### src/rtl/circuit_sweep_ctrl_if.sv
// Control/result bundle between circuit_sweep_ctrl and its host
// (characterization/compare logic).
interface circuit_sweep_ctrl_if #(
  parameter int unsigned WIDTH = 5,
  parameter int unsigned SIG_W = 16
);
  logic             start;
  logic             abort;
  logic             check_en;
  logic [SIG_W-1:0] golden_sig;
  logic             busy;
  logic             done;
  logic             result_valid;
  logic [SIG_W-1:0] signature;
  logic [WIDTH-1:0] stuck0_mask;
  logic [WIDTH-1:0] stuck1_mask;
  logic             pass;

  modport master (
    output start, abort, check_en, golden_sig,
    input  busy, done, result_valid, signature, stuck0_mask, stuck1_mask, pass
  );

  modport slave (
    input  start, abort, check_en, golden_sig,
    output busy, done, result_valid, signature, stuck0_mask, stuck1_mask, pass
  );
endinterface

### src/rtl/circuit_sweep_ctrl.sv
// Exhaustive input sweeper for a WIDTH-bit combinational circuit: drives every
// vector, MISR-compresses the responses and tracks stuck-at-0/1 output masks.
module circuit_sweep_ctrl #(
  parameter int unsigned     WIDTH  = 5,
  parameter int unsigned     SETTLE = 1,
  parameter int unsigned     SIG_W  = 16,
  parameter logic [SIG_W-1:0] POLY  = SIG_W'(16'h1021),
  parameter logic [SIG_W-1:0] SEED  = '0
) (
  input  logic                 clk,
  input  logic                 rst,
  circuit_sweep_ctrl_if.slave  ctl,
  output logic [WIDTH-1:0]     stim_o,
  input  logic [WIDTH-1:0]     resp_i
);

  typedef enum logic [1:0] {
    S_IDLE = 2'd0,
    S_RUN  = 2'd1,
    S_DONE = 2'd2
  } state_e;

  localparam logic [7:0] SETTLE_C = 8'(SETTLE);

  state_e           state_q, state_d;
  logic [WIDTH-1:0] stim_q,  stim_d;
  logic [7:0]       wcnt_q,  wcnt_d;
  logic [SIG_W-1:0] sig_q,   sig_d;
  logic [WIDTH-1:0] s0_q,    s0_d;
  logic [WIDTH-1:0] s1_q,    s1_d;
  logic             rv_q,    rv_d;
  logic             done_q,  done_d;
  logic [SIG_W-1:0] misr_next;

  // Shift left, fold the MSB back through POLY, then absorb the response.
  always_comb begin
    misr_next = {sig_q[SIG_W-2:0], 1'b0} ^ (sig_q[SIG_W-1] ? POLY : '0)
              ^ SIG_W'(resp_i);
  end

  always_comb begin
    state_d = state_q;
    stim_d  = stim_q;
    wcnt_d  = wcnt_q;
    sig_d   = sig_q;
    s0_d    = s0_q;
    s1_d    = s1_q;
    rv_d    = rv_q;
    done_d  = 1'b0;
    unique case (state_q)
      S_IDLE, S_DONE: begin
        if (ctl.start) begin
          state_d = S_RUN;
          stim_d  = '0;
          wcnt_d  = '0;
          sig_d   = SEED;
          s0_d    = '1;
          s1_d    = '1;
          rv_d    = 1'b0;
        end
      end
      S_RUN: begin
        if (ctl.abort) begin
          state_d = S_IDLE;
          stim_d  = '0;
          wcnt_d  = '0;
        end else if (wcnt_q < SETTLE_C) begin
          wcnt_d = wcnt_q + 8'd1;
        end else begin
          sig_d = misr_next;
          s0_d  = s0_q & ~resp_i;
          s1_d  = s1_q & resp_i;
          if (stim_q == '1) begin
            state_d = S_DONE;
            done_d  = 1'b1;
            rv_d    = 1'b1;
          end else begin
            stim_d = stim_q + 1'b1;
            wcnt_d = '0;
          end
        end
      end
      default: state_d = S_IDLE;
    endcase
  end

  always_ff @(posedge clk) begin
    if (rst) begin
      state_q <= S_IDLE;
      stim_q  <= '0;
      wcnt_q  <= '0;
      sig_q   <= '0;
      s0_q    <= '0;
      s1_q    <= '0;
      rv_q    <= 1'b0;
      done_q  <= 1'b0;
    end else begin
      state_q <= state_d;
      stim_q  <= stim_d;
      wcnt_q  <= wcnt_d;
      sig_q   <= sig_d;
      s0_q    <= s0_d;
      s1_q    <= s1_d;
      rv_q    <= rv_d;
      done_q  <= done_d;
    end
  end

  assign stim_o           = stim_q;
  assign ctl.busy         = (state_q == S_RUN);
  assign ctl.done         = done_q;
  assign ctl.result_valid = rv_q;
  assign ctl.signature    = sig_q;
  assign ctl.stuck0_mask  = s0_q;
  assign ctl.stuck1_mask  = s1_q;
  assign ctl.pass         = rv_q & (~ctl.check_en | (sig_q == ctl.golden_sig));

endmodule

### src/flat_wrapper.sv
// flat-port wrapper written by rule: the top's interface ports become plain ports
module circuit_sweep_ctrl_flat 
#(
  parameter int unsigned     WIDTH  = 5,
  parameter int unsigned     SETTLE = 1,
  parameter int unsigned     SIG_W  = 16,
  parameter logic [SIG_W-1:0] POLY  = SIG_W'(16'h1021),
  parameter logic [SIG_W-1:0] SEED  = '0
)
  (clk, rst, stim_o, resp_i, ctl_start, ctl_abort, ctl_check_en, ctl_golden_sig, ctl_busy, ctl_done, ctl_result_valid, ctl_signature, ctl_stuck0_mask, ctl_stuck1_mask, ctl_pass);
  circuit_sweep_ctrl_if #(.WIDTH(WIDTH), .SIG_W(SIG_W)) ctl_i ();
  input  logic clk;
  input  logic rst;
  output logic [WIDTH-1:0] stim_o;
  input  logic [WIDTH-1:0] resp_i;
  input wire logic [$bits(ctl_i.start)-1:0] ctl_start;
  input wire logic [$bits(ctl_i.abort)-1:0] ctl_abort;
  input wire logic [$bits(ctl_i.check_en)-1:0] ctl_check_en;
  input wire logic [$bits(ctl_i.golden_sig)-1:0] ctl_golden_sig;
  output wire logic [$bits(ctl_i.busy)-1:0] ctl_busy;
  output wire logic [$bits(ctl_i.done)-1:0] ctl_done;
  output wire logic [$bits(ctl_i.result_valid)-1:0] ctl_result_valid;
  output wire logic [$bits(ctl_i.signature)-1:0] ctl_signature;
  output wire logic [$bits(ctl_i.stuck0_mask)-1:0] ctl_stuck0_mask;
  output wire logic [$bits(ctl_i.stuck1_mask)-1:0] ctl_stuck1_mask;
  output wire logic [$bits(ctl_i.pass)-1:0] ctl_pass;
  assign ctl_i.start = ctl_start;
  assign ctl_i.abort = ctl_abort;
  assign ctl_i.check_en = ctl_check_en;
  assign ctl_i.golden_sig = ctl_golden_sig;
  assign ctl_busy = ctl_i.busy;
  assign ctl_done = ctl_i.done;
  assign ctl_result_valid = ctl_i.result_valid;
  assign ctl_signature = ctl_i.signature;
  assign ctl_stuck0_mask = ctl_i.stuck0_mask;
  assign ctl_stuck1_mask = ctl_i.stuck1_mask;
  assign ctl_pass = ctl_i.pass;
  circuit_sweep_ctrl #(.WIDTH(WIDTH), .SETTLE(SETTLE), .SIG_W(SIG_W), .POLY(POLY), .SEED(SEED)) u_core (.clk(clk), .rst(rst), .ctl(ctl_i), .stim_o(stim_o), .resp_i(resp_i));
endmodule
### config.mk
export PLATFORM = asap7
export DESIGN_NAME = circuit_sweep_ctrl_flat
export DESIGN_NICKNAME = d
export VERILOG_FILES = /design/src/rtl/circuit_sweep_ctrl_if.sv /design/src/rtl/circuit_sweep_ctrl.sv /design/src/flat_wrapper.sv
export SDC_FILE = /design/constraint.sdc
export NUM_CORES = 1
export LEC_CHECK = 0
export BUFFER_PORTS_ARGS = -buffer_cell BUFx2_ASAP7_75t_R
export CAP_MARGIN = 20
export CORE_MARGIN = 1
export CORE_UTILIZATION = 52
export CORNER = BC
export CTS_CLUSTER_DIAMETER = 25
export DETAILED_ROUTE_END_ITERATION = 8
export PLACE_DENSITY = 0.89
export SYNTH_ARGS = -nofsm -noshare
export SYNTH_HDL_FRONTEND = slang
export SYNTH_SLANG_ARGS = --single-unit
### constraint.sdc
# times in ps, capacitances in fF
create_clock -name clk -period 240 [get_ports clk]
set_input_delay 36 -clock clk [delete_from_list [all_inputs] [get_ports clk]]
set_output_delay 36 -clock clk [all_outputs]
set_load 2 [all_outputs]
=== Yosys cells after proc, flatten, opt, wreduce, memory -nomap -nowiden ===
Cells that the tools add are included.

* Register bits after elaboration: 43
* Bits of input ports: 26
* Output and inout port bits: 35

* Add/subtract/negate cells: 2
* Order comparisons: 1
* Equal/unequal tests: 12
* Muxes and demuxes: 33
* Bitwise gates (word level): 9
* Reductions and logical operators: 9

{| class="wikitable"
|+ Operator list
! operator !! count
|-
| 16-bit 2-to-1 mux || 3
|-
| 5-bit 2-to-1 mux || 9
|-
| 8-bit 2-to-1 mux || 4
|-
| 16-bit case mux with 2 select lines || 1
|-
| 5-bit case mux with 2 select lines || 3
|-
| 16-bit == test || 1
|-
| 8-bit case mux with 2 select lines || 1
|-
| 16-bit bitwise XOR || 1
|-
| 16-bit by 5-bit bitwise XOR with 16-bit output || 1
|-
| 13-bit 2-to-1 mux || 1
|-
| 5-bit AND || 2
|-
| 8-bit by 1-bit adder with 8-bit output (second input constant) || 1
|-
| 8-bit by 1-bit < comparator with 1-bit output (second input constant) || 1
|-
| 2-bit 2-to-1 mux || 4
|-
| 4-bit AND reduction || 2
|-
| 2-bit inequality test (second input constant) || 3
|-
| 3-bit inequality test (second input constant) || 2
|-
| 3-bit AND reduction || 2
|-
| 5-bit by 1-bit adder with 5-bit output (second input constant) || 1
|-
| 5-bit == test (second input constant) || 1
|-
| 1-bit 2-to-1 mux || 5
|-
| 5-bit inverter || 1
|-
| 5-bit AND reduction || 1
|-
| 4-bit by 3-bit inequality test with 1-bit output (second input constant) || 1
|-
| other kinds (13) || 14
|}

=== Logic depth before layout (Yosys ltp) ===
Gate-level depths: netlist of the first run.

* Word-level depth: 6
* Mapped depth: 7
* Gate-level depth less buffers: 5

=== Least setup slack after synthesis of the first run ===
No wires, ideal clock.

* Path kind: reg2reg
* Start point: register u_core.stim_q[1], in the netlist u_core.stim_o[1]
* End point: register u_core.stim_q[2], in the netlist u_core.stim_o[2]
* Setup time: 15.2 ps
* Data arrival time: 184.0 ps
* Path slack: 40.8 ps
* Cell stages (with the launch flop): 6
* Path buffers: 0
* Cell sequence: DFFHQNx1 > OR5x1 > OR4x1 > OA211x2 > NAND2x2 > AND3x2

* Longest elaborated chain between the ends: 5

{| class="wikitable"
|+ Ends and longest elaborated chain
! item !! RTL line !! text
|-
| start: declaration || circuit_sweep_ctrl.sv:26 || <nowiki>logic [WIDTH-1:0] stim_q, stim_d;</nowiki>
|-
| start signal: assignment || circuit_sweep_ctrl.sv:99 || <nowiki>stim_q <= stim_d;</nowiki>
|-
| 5-bit by 1-bit adder with 5-bit output || circuit_sweep_ctrl.sv:78 || <nowiki>stim_d = stim_q + 1'b1;</nowiki>
|-
| 5-bit 2-to-1 mux || circuit_sweep_ctrl.sv:73 || <nowiki>if (stim_q == '1) begin</nowiki>
|-
| 5-bit 2-to-1 mux || circuit_sweep_ctrl.sv:67 || <nowiki>end else if (wcnt_q < SETTLE_C) begin</nowiki>
|-
| 5-bit 2-to-1 mux || circuit_sweep_ctrl.sv:63 || <nowiki>if (ctl.abort) begin</nowiki>
|-
| 5-bit case mux with 2 select lines || circuit_sweep_ctrl.sv:50 || <nowiki>unique case (state_q)</nowiki>
|}

Parallel ways exist; a longest one is shown, timed or not. The select of a mux whose other input is x is not followed.
A chain may end at the register's enable or synchronous reset.

=== Final worst setup path of the first run ===
* Start point: register u_core.sig_q[5], in the netlist u_core.ctl.signature[5]
* End point: output ctl_pass

* Longest elaborated chain between the ends: 3

{| class="wikitable"
|+ Ends and longest elaborated chain
! item !! RTL line !! text
|-
| start: declaration || circuit_sweep_ctrl.sv:28 || <nowiki>logic [SIG_W-1:0] sig_q, sig_d;</nowiki>
|-
| start signal: assignment || circuit_sweep_ctrl.sv:101 || <nowiki>sig_q <= sig_d;</nowiki>
|-
| 16-bit == test || circuit_sweep_ctrl.sv:116 || <nowiki>assign ctl.pass = rv_q & (~ctl.check_en | (sig_q == ctl.golden_sig));</nowiki>
|-
| 1-bit bitwise OR || circuit_sweep_ctrl.sv:116 ||
|-
| 1-bit AND || circuit_sweep_ctrl.sv:116 ||
|-
| end: declaration || flat_wrapper.sv:26 || <nowiki>output wire logic [$bits(ctl_i.pass)-1:0] ctl_pass;</nowiki>
|}

No other way between the ends.

==> impl_metrics.ini, run 1 <==
[run_status]
status = completed

[global_route]
grt_overflow_total = 0
m4_usage_pct = 3.163
grt_pass1_wl_um = 843
grt_pass1_vias = 1968
use_m2_pct = 14.87
grt_max_degree = 25
track_usage_pct = 7.650
grt_most_used_layer = M3
gr-usage-m3_pct = 15.45

[routing]
wl_um = 520
drc_errors = 0
vias = 1961
dr.pass1.iters = 3
vias_per_cell = 5.907
wl_per_cell_um = 1.566
first_iter_violations = 14
postRouteAntennaNets = 0

[yosys]
netlist_top_cells_count = 43 x INVx1, 36 x DFFHQNx1, 21 x NOR2x1
synth_top_area_share_pct = 38.16
synth_area_leader_cell = DFFHQNx1
synthCells = 212
ys_async_sr_fraction_pct = 0
synth_area_per_cell_um2 = 0.1298
synth.most_common_cell = INVx1
yosys_register_bits = 36
ys.flop_type = DFFHQNx1
syn_area_um2 = 27.51
synth_nets = 238
yosys-top-cells-area = DFFHQNx1 38%, XNOR2x2 10%, OA22x2 8.5%
ys_warn_count = 1
ys_seq_area_share_pct = 38.16
synth_cell_types = 22

[run]
max-cap-violations = 0

[pwr]
power.total_w = 0.0004784
clock_power_share_pct = 35.7
power_switching_share_pct = 24.52
p_seq_share_pct = 49.3
leakage_nw = 21.74
p_sw_w = 0.0001173
p_int_w = 0.0003611
p_per_area_nw_per_um2 = 13860
combPwrFrac_pct = 15.0
ir_worst_vdd_v = 0.003599

[cells_and_area]
antennaDiodeCount = 0
multi_input_area_um2 = 14.41
fillers = 258
num-nets-final = 305
syn_to_final_growth_pct = 25.44
layout-drive-gt1-share_pct = 48.93
final-seq-area_um2 = 10.50

[worst_setup_path]
worst-setup-path-type = flop to output pin
cpLargestDelayFamily = simple AND/OR/NAND/NOR gates
cp.arrival_ps = 204
required_ps = 204
path_max_fanout = 2
path_buf_inv = 1
crit_path_max_incr_delay_ps = 44
start_kind = flop
crit_path_top_delay_cell = DFFHQNx1
end_kind = output pin
crit_chain = XNOR2x2 -> OR4x1 -> OR5x1 -> OA21x2 -> NOR2x1 -> BUFx3

[floorplan]
boundaryPins = 61
die_height_um = 9.273
die_area_um2 = 85.99
core_area_um2 = 50.80
rows = 26
start_util_pct = 54.16
dieWidth_um = 9.273

[clock_tree]
cts_buffers = 5
clock_latency_ps = 39
htreeDepth = 2
clock_path_buffers = 2
cts_hold_buf = 0
cts.reportedPaths.clkPinSlew_ps = 25
cts.sinks = 36
cts_tree = built
root_buffer = BUFx2

[timing]
worst_slew_pin_slew_ps = 82.55
maxSlewHeadroom_pct = 74.20
rsz0062_at_grt = yes
period_share_pct = 99.83
period_needed_ps = 239.6
maxSlewViolCount = 0
fmax_ghz = 4.174
whs_ps = 14.20
finalClockSkew_ps = 3.819
hold_viol = 0
setup_viol = 0

[min_path]
hold_path_class = input port to flop

[placed_design]
hpwl_um = 403.9
port_buffers = 60
place.gp.congestion = 0.5092
flip-flops by register name, indices dropped and copies added, names as in the netlist:
register	flops
u_core.ctl.signature	16
u_core.ctl.stuck0_mask	5
u_core.ctl.stuck1_mask	5
u_core.stim_o	5
u_core.state_q	2
u_core.ctl.done	1
u_core.ctl.result_valid	1
u_core.wcnt_q	1
power groups by stage:
stage / clock network, W / registers, W / logic, W
after floorplan: 0 / 0.000244 / 0.0000512
after global placement: 0 / 0.000245 / 0.0000711
after detailed placement: 0 / 0.000245 / 0.0000716
after CTS: 0.000173 / 0.000236 / 0.0000720
after global routing: 0.000180 / 0.000237 / 0.0000747
final: 0.000171 / 0.000236 / 0.0000716
per-layer routing:
metal | wire length [um] | up-vias
M7 | 0 | -
M6 | 0 | 0
M5 | 36 | 0
M4 | 40 | 40
M3 | 259 | 108
M2 | 183 | 998
M1 | - | 815
worst paths after layout:
check / cells after the start / slack, ps / to / from
max reg2reg: 5 / 37 / u_core.stim_o[2]$_SDFFE_PP0P_ / u_core.stim_o[3]$_SDFFE_PP0P_
min reg2reg: 1 / 44 / u_core.stim_o[3]$_SDFFE_PP0P_ / u_core.stim_o[3]$_SDFFE_PP0P_
max: 6 / 0.4 / ctl_pass / u_core.ctl.signature[5]$_SDFFE_PP0P_
min: 2 / 14 / u_core.stim_o[0]$_SDFFE_PP0P_ / rst
cell families after synthesis:
logic type | after synthesis | synth area share, %
flops | 36 | 38.16
compound gates | 56 | 23.69
xor+xnor | 23 | 13.41
buf+inv | 53 | 9.486
simple gates | 44 | 15.26
cells in the final DEF, fill, tap and decap left out, types with 4 or more instances in the layout:
cell / n
DFFHQNx1: 36
OA21x2: 7
BUFx2: 64
INVx1: 43
AOI21x1: 16
NOR2x1: 21
AND2x2: 4
AO21x1: 13
XOR2x2: 5
XNOR2x2: 18
BUFx3: 11
OR4x1: 4
OA22x2: 16
timing repair:
| action | 4_1_cts | 5_1_grt |
|---|---|---|
| gates resized for setup | 1 | 0 |
| endpoints found under the setup margin | 1 | 1 |
| setup buffers | 8 | 0 |
| pin swaps | 1 | 1 |
| gates cloned | 0 | 0 |
through the flow:
step                      setup TNS (ps)  util [%]  area (um2)  std cells  setup WS, ps
after floorplan                        0         -       27.51        212         40.81
after global placement                 0     64.67       32.85        316         37.94
after detailed placement               0     64.67       32.85        316         34.46
after CTS                        -0.2568     67.94       34.51        332       -0.2568
after global routing              -6.981     67.94       34.51        332        -6.981
final                                  0     67.94       34.51        332        0.4077
area by class of cell:
| cell class | count | share of cell area (%) |
|---|---|---|
| clock buffers | 8 | 2.746 |
| multi-input cells | 123 | 41.74 |
| well taps | 52 | 4.394 |
| repair buffers | 70 | 15.25 |
| flip-flops and latches | 36 | 30.42 |
| inverters | 43 | 5.450 |
worst register-to-register path, stage delays in order (launching register included):
cell and delay, ps:
DFFHQNx1 49, OR5x1 43, OR4x1 35, OA211x2 38
NAND2x2 11, AND3x2 21
No activity file was read; power rests on OpenSTA's default activity.
==> run 2: changes to the inputs <==
--- a/config.mk
+++ b/config.mk
@@ -5,14 +5,15 @@
 export SDC_FILE = /design/constraint.sdc
 export NUM_CORES = 1
 export LEC_CHECK = 0
+export ABC_AREA = 1
 export BUFFER_PORTS_ARGS = -buffer_cell BUFx2_ASAP7_75t_R
 export CAP_MARGIN = 20
 export CORE_MARGIN = 1
-export CORE_UTILIZATION = 52
+export CORE_UTILIZATION = 54
 export CORNER = BC
 export CTS_CLUSTER_DIAMETER = 25
 export DETAILED_ROUTE_END_ITERATION = 8
-export PLACE_DENSITY = 0.89
+export PLACE_DENSITY = 0.9
 export SYNTH_ARGS = -nofsm -noshare
 export SYNTH_HDL_FRONTEND = slang
 export SYNTH_SLANG_ARGS = --single-unit
==> run 2 against run 1 <==
  * Synthesized cell count up 20%
  * Register-to-register slack better by 9 ps
  * Clock power about the same
  * Via count up 9.9%
  * Global-route usage down 0.086 points
  * Sequential power about the same
  * Core utilization up 0.21 points
  * Non-clock buffer count down 7
  * Area after synthesis up 13%
  * First-iteration DRC count up 140%
  * Critical path type unchanged
  * Largest power group unchanged
==> impl_metrics.ini, run 2 <==
[clock_tree]
cts.reportedPaths.clkPinSlew_ps = 26
root_buffer = BUFx2
clock_path_buffers = 2
post_cts_resized = 0
clock_latency_ps = 39
cts_tree = built
cts.sinks = 36
cts_hold_buf = 0
cts_buffers = 5
htreeDepth = 2
postCtsSetupBuffers = 0

[yosys]
ys_warn_count = 1
synth_area_leader_cell = DFFHQNx1
synthCells = 254
netlist_top_cells_count = 44 x INVx1, 36 x DFFHQNx1, 35 x NOR2x1
synth_area_per_cell_um2 = 0.1228
ys_seq_area_share_pct = 33.64
synth_top_area_share_pct = 33.64
ys.flop_type = DFFHQNx1
ys_async_sr_fraction_pct = 0
synth.most_common_cell = INVx1
syn_area_um2 = 31.20
yosys-top-cells-area = DFFHQNx1 34%, XNOR2x2 11%, NOR2x1 9.8%
yosys_register_bits = 36
synth_nets = 280
synth_cell_types = 21

[pwr]
p_sw_w = 0.0001327
clock_power_share_pct = 34.4
p_seq_share_pct = 47.6
combPwrFrac_pct = 18.0
leakage_nw = 23.33
ir_worst_vdd_v = 0.003298
power.total_w = 0.0004982
power_switching_share_pct = 26.64
p_int_w = 0.0003655
p_per_area_nw_per_um2 = 13270

[worst_setup_path]
cp.arrival_ps = 190
worst-setup-path-type = flop to output pin
path_buf_inv = 1
cp.depth = 7
crit_chain = XNOR2x2 -> NOR2x1 -> NAND2x1 -> NOR2x1 -> NAND2x1 -> AOI21x1 -> BUFx2
ff2ff_setup_slack_ps = 46
start_kind = flop
crit_path_top_delay_cell = DFFHQNx1
crit_start = u_core.ctl.signature[15]$_SDFFE_PP0P_
reg2reg_from = u_core.state_q[0]$_SDFFE_PP0P_
path_max_fanout = 6
crit_path_max_incr_delay_ps = 61
end_kind = output pin
cpLargestDelayFamily = flip-flops
r2r-end = u_core.ctl.signature[8]$_SDFFE_PP0P_
r2r_cells = 7
required_ps = 204
worstSetupEndpoint = ctl_pass

[timing]
maxSlewViolCount = 0
hold_viol = 0
period_needed_ps = 226.0
period_share_pct = 94.15
setup-tns-final_ps = 0
finalClockSkew_ps = 3.871
fmax_ghz = 4.426
setup_viol = 0
maxSlewHeadroom_pct = 66.60
worst_slew_pin_slew_ps = 106.9
rsz0062_at_grt = no

[routing]
dr.pass1.iters = 2
vias_per_cell = 5.824
wl_um = 539
postRouteAntennaNets = 0
wl_per_cell_um = 1.457
vias = 2155
drc_errors = 0
first_iter_violations = 33

[placed_design]
place.gp.congestion = 0.4951
hpwl_um = 434.4
port_buffers = 60

[floorplan]
die_area_um2 = 92.18
dieWidth_um = 9.601
core_area_um2 = 55.11
start_util_pct = 56.61
rows = 27
die_height_um = 9.601
boundaryPins = 61

[cells_and_area]
fillers = 288
num-nets-final = 341
antennaDiodeCount = 0
layout-drive-gt1-share_pct = 43.99
syn_to_final_growth_pct = 20.37
largest_reg_flops = 16
final_cell_mix = 65 x BUFx2, 44 x INVx1, 36 x DFFHQNx1
layout_commonest_cell = BUFx2

[global_route]
grt_overflow_total = 0
grt_pass1_wl_um = 897
track_usage_pct = 7.564
grt_pass1_vias = 2144
grt_max_degree = 21

[run]
max-cap-violations = 0

[run_status]
status = completed

[min_path]
hold_path_class = input port to flop
==> run 2: cell families (layout without fill, tap and decap cells) <==
logic type	Yosys count	count (layout)	share of synthesized area, %
simple gates	84	84	25.28
compound gates	56	56	19.77
buf+inv	54	116	8.972
flops	36	36	33.64
xor+xnor	24	24	12.34
==> run 2: cell type report <==
| cell class | instances | area [um2] | area share (%) |
|---|---|---|---|
| multi-input combinational | 164 | 17.90 | 47.67 |
| sequential | 36 | 10.50 | 27.95 |
| timing repair buffer | 63 | 4.636 | 12.34 |
| inverter | 45 | 1.997 | 5.318 |
| tap | 54 | 1.575 | 4.193 |
| clock buffer | 8 | 0.9477 | 2.523 |
==> run 2: layer usage <==
metal / wire [um] / vias to the layer above / global-route usage, % / share of wire (%)
M7: 0 / - / 0 / 0
M6: 0 / 0 / 0 / 0
M5: 32 / 0 / 2.954 / 5.9
M4: 60 / 37 / 3.513 / 11
M3: 246 / 119 / 14.64 / 46
M2: 199 / 1104 / 15.89 / 37
M1: - / 895 / - / -
==> run 2: worst register-to-register path, stage by stage, from the launching register on <==
cell and delay (ps):
DFFHQNx1 51, INVx1 18, NAND2x1 19, NOR2x1 17, AO21x1 19, BUFx3 28
NOR2x1 16, OA21x2 18
==> run 2: worst min path at each step <==
stage / cells past startpoint / endpoint / slack (ps) / startpoint
floorplan: 1 / u_core.stim_o[4]$_SDFFE_PP0P_ / 35 / u_core.stim_o[4]$_SDFFE_PP0P_
global placement: 1 / u_core.stim_o[4]$_SDFFE_PP0P_ / 36 / u_core.stim_o[4]$_SDFFE_PP0P_
detailed placement: 1 / u_core.stim_o[4]$_SDFFE_PP0P_ / 36 / u_core.stim_o[4]$_SDFFE_PP0P_
CTS: 3 / u_core.ctl.stuck1_mask[1]$_SDFFE_PP0P_ / 14 / resp_i[1]
global route: 3 / u_core.ctl.stuck1_mask[1]$_SDFFE_PP0P_ / 13 / resp_i[1]
finish: 3 / u_core.ctl.stuck1_mask[1]$_SDFFE_PP0P_ / 14 / resp_i[1]
==> run 2: power groups by stage <==
stage                     Combinational, W  Sequential [W]  Clock, W
after floorplan                  0.0000687        0.000246         0
after global placement           0.0000888        0.000246         0
after detailed placement         0.0000897        0.000246         0
after CTS                        0.0000898        0.000237  0.000172
after global routing             0.0000933        0.000238  0.000179
final                            0.0000895        0.000237  0.000171
==> run 2: through the flow <==
stage / utilization [%] / cell area, um2 / hold WS (ps) / std cells / setup slack (ps)
global route: 68.15 / 37.56 / 13.17 / 370 / 6.477
global placement: 66.43 / 36.61 / 35.80 / 362 / 51.57
detailed placement: 66.43 / 36.61 / 36.19 / 362 / 46.80
floorplan: - / 31.20 / 35.13 / 254 / 53.29
finish: 68.15 / 37.56 / 14.08 / 370 / 14.05
CTS: 68.15 / 37.56 / 14.04 / 370 / 12.02
==> run 3: changes to the inputs <==
--- a/config.mk
+++ b/config.mk
@@ -8,6 +8,7 @@
 export ABC_AREA = 1
 export BUFFER_PORTS_ARGS = -buffer_cell BUFx2_ASAP7_75t_R
 export CAP_MARGIN = 20
+export CORE_ASPECT_RATIO = 1.1
 export CORE_MARGIN = 1
 export CORE_UTILIZATION = 54
 export CORNER = BC
==> run 3 against run 2 <==
  * Setup slack got worse by 2.4 ps
  * Sequential share of layout area decreased by 0.20 points
  * Critical path type unchanged
  * Critical path depth unchanged
  * Cell count increased by 1.1%
  * Register-to-register slack about the same
  * Combinational power about the same
  * Final area increased by 0.74%
  * Critical endpoint unchanged
  * Die area about the same
  * Non-clock buffer count unchanged
  * Global-route usage increased by 0.059 points
==> impl_metrics.ini, run 3 (synthesis gave the netlist of run 2 again) <==
[clock_tree]
postCtsSetupBuffers = 0
clock_path_buffers = 2
clock_latency_ps = 39
root_buffer = BUFx2
cts_hold_buf = 0
cts.sinks = 36
cts_tree = built
post_cts_resized = 0
htreeDepth = 2
cts.reportedPaths.clkPinSlew_ps = 28
cts_buffers = 5

[floorplan]
dieWidth_um = 9.247
core_area_um2 = 56.24
rows = 29
die_height_um = 9.972
boundaryPins = 61
die_area_um2 = 92.21
start_util_pct = 55.48

[cells_and_area]
layout_commonest_cell = BUFx2
layout-drive-gt1-share_pct = 43.99
final_cell_mix = 65 x BUFx2, 44 x INVx1, 36 x DFFHQNx1
antennaDiodeCount = 0
largest_reg_flops = 16
fin_area_um2 = 37.84
num-nets-final = 341
syn_to_final_growth_pct = 21.26

[placed_design]
place.gp.congestion = 0.5159
place_area_um2 = 36.73
dp_slack_ps = 46.58
port_buffers = 60
hpwl_um = 436.1

[timing]
period_share_pct = 95.13
period_needed_ps = 228.3
hold_viol = 0
maxSlewViolCount = 0
fmax_ghz = 4.380
setup-tns-final_ps = 0
worst_slew_pin_slew_ps = 70.91
finalClockSkew_ps = 3.267
rsz0062_at_grt = no
setup_viol = 0
worst_slack_ps = 11.68
maxSlewHeadroom_pct = 77.84

[global_route]
track_usage_pct = 7.623
grt_max_degree = 19
grt_pass1_wl_um = 911
grt_overflow_total = 0
grt_pass1_vias = 2113

[run_status]
status = completed

[routing]
wl_um = 544
postRouteAntennaNets = 0
wl_per_cell_um = 1.455
top_layer = M5
dr.pass1.iters = 2
dr_wl_m4_um = 37
m3WireLength_um = 259
first_iter_violations = 16
vias_per_cell = 5.783
drc_errors = 0
vias = 2163
wirelength_m2_um = 214

[worst_setup_path]
path_max_fanout = 6
start_kind = flop
required_ps = 204
end_kind = output pin
worst-setup-path-type = flop to output pin
cp.arrival_ps = 192

[min_path]
hold_path_class = input port to flop

[pwr]
leakage_nw = 23.52
ir_worst_vdd_v = 0.004822
p_per_area_nw_per_um2 = 13880

[run]
max-cap-violations = 0
[run 3: path summary, 6_finish.rpt]
check                                         from                                endpoint  slack (ps)  cells past startpoint
max          u_core.ctl.signature[15]$_SDFFE_PP0P_                                ctl_pass          12                      7
min                                      resp_i[1]  u_core.ctl.stuck1_mask[1]$_SDFFE_PP0P_          13                      3
max reg2reg         u_core.state_q[0]$_SDFFE_PP0P_    u_core.ctl.signature[7]$_SDFFE_PP0P_          45                      7
min reg2reg          u_core.stim_o[4]$_SDFFE_PP0P_           u_core.stim_o[4]$_SDFFE_PP0P_          37                      1
[run 3: through the flow]
step                cells  hold WS [ps]  util (%)  total power (W)
detailed placement    366         37.22     65.31        0.0003361
global placement      366         36.03     65.31        0.0003350
global route          374         12.27     67.28        0.0005375
finish                374         13.44     67.28        0.0005251
floorplan             254         35.13         -        0.0003146
CTS                   374         12.75     67.28        0.0005268
[run 3: cell type report]
| type | instances | area, um2 |
|---|---|---|
| fillers | 272 | 18.40 |
| multi-input cells | 164 | 17.90 |
| flip-flops and latches | 36 | 10.50 |
| repair buffers | 63 | 4.636 |
| inverters | 45 | 1.997 |
| well taps | 58 | 1.691 |
| clock buffers | 7 | 1.035 |
| clock inverters | 1 | 0.07290 |
[run 3: per-layer routing]
layer	GRT usage (%)	up-vias
M7	0	-
M6	0	0
M5	3.336	0
M4	2.764	36
M3	15.31	93
M2	15.74	1139
M1	-	895
[run 3: report_power, final]
group,total [W],internal (W),switching (W)
sequential,0.000238,0.000233,0.00000482
clock,0.000198,0.000114,0.0000841
combinational,0.0000895,0.0000387,0.0000508
[run 3: worst max-delay path, stage by stage, from the launching register on]
cell and delay, ps:
DFFHQNx1 63, XNOR2x2 33, NOR2x1 9, NAND2x1 7, NOR2x1 8, NAND2x1 7, AOI21x1 8, BUFx2 16
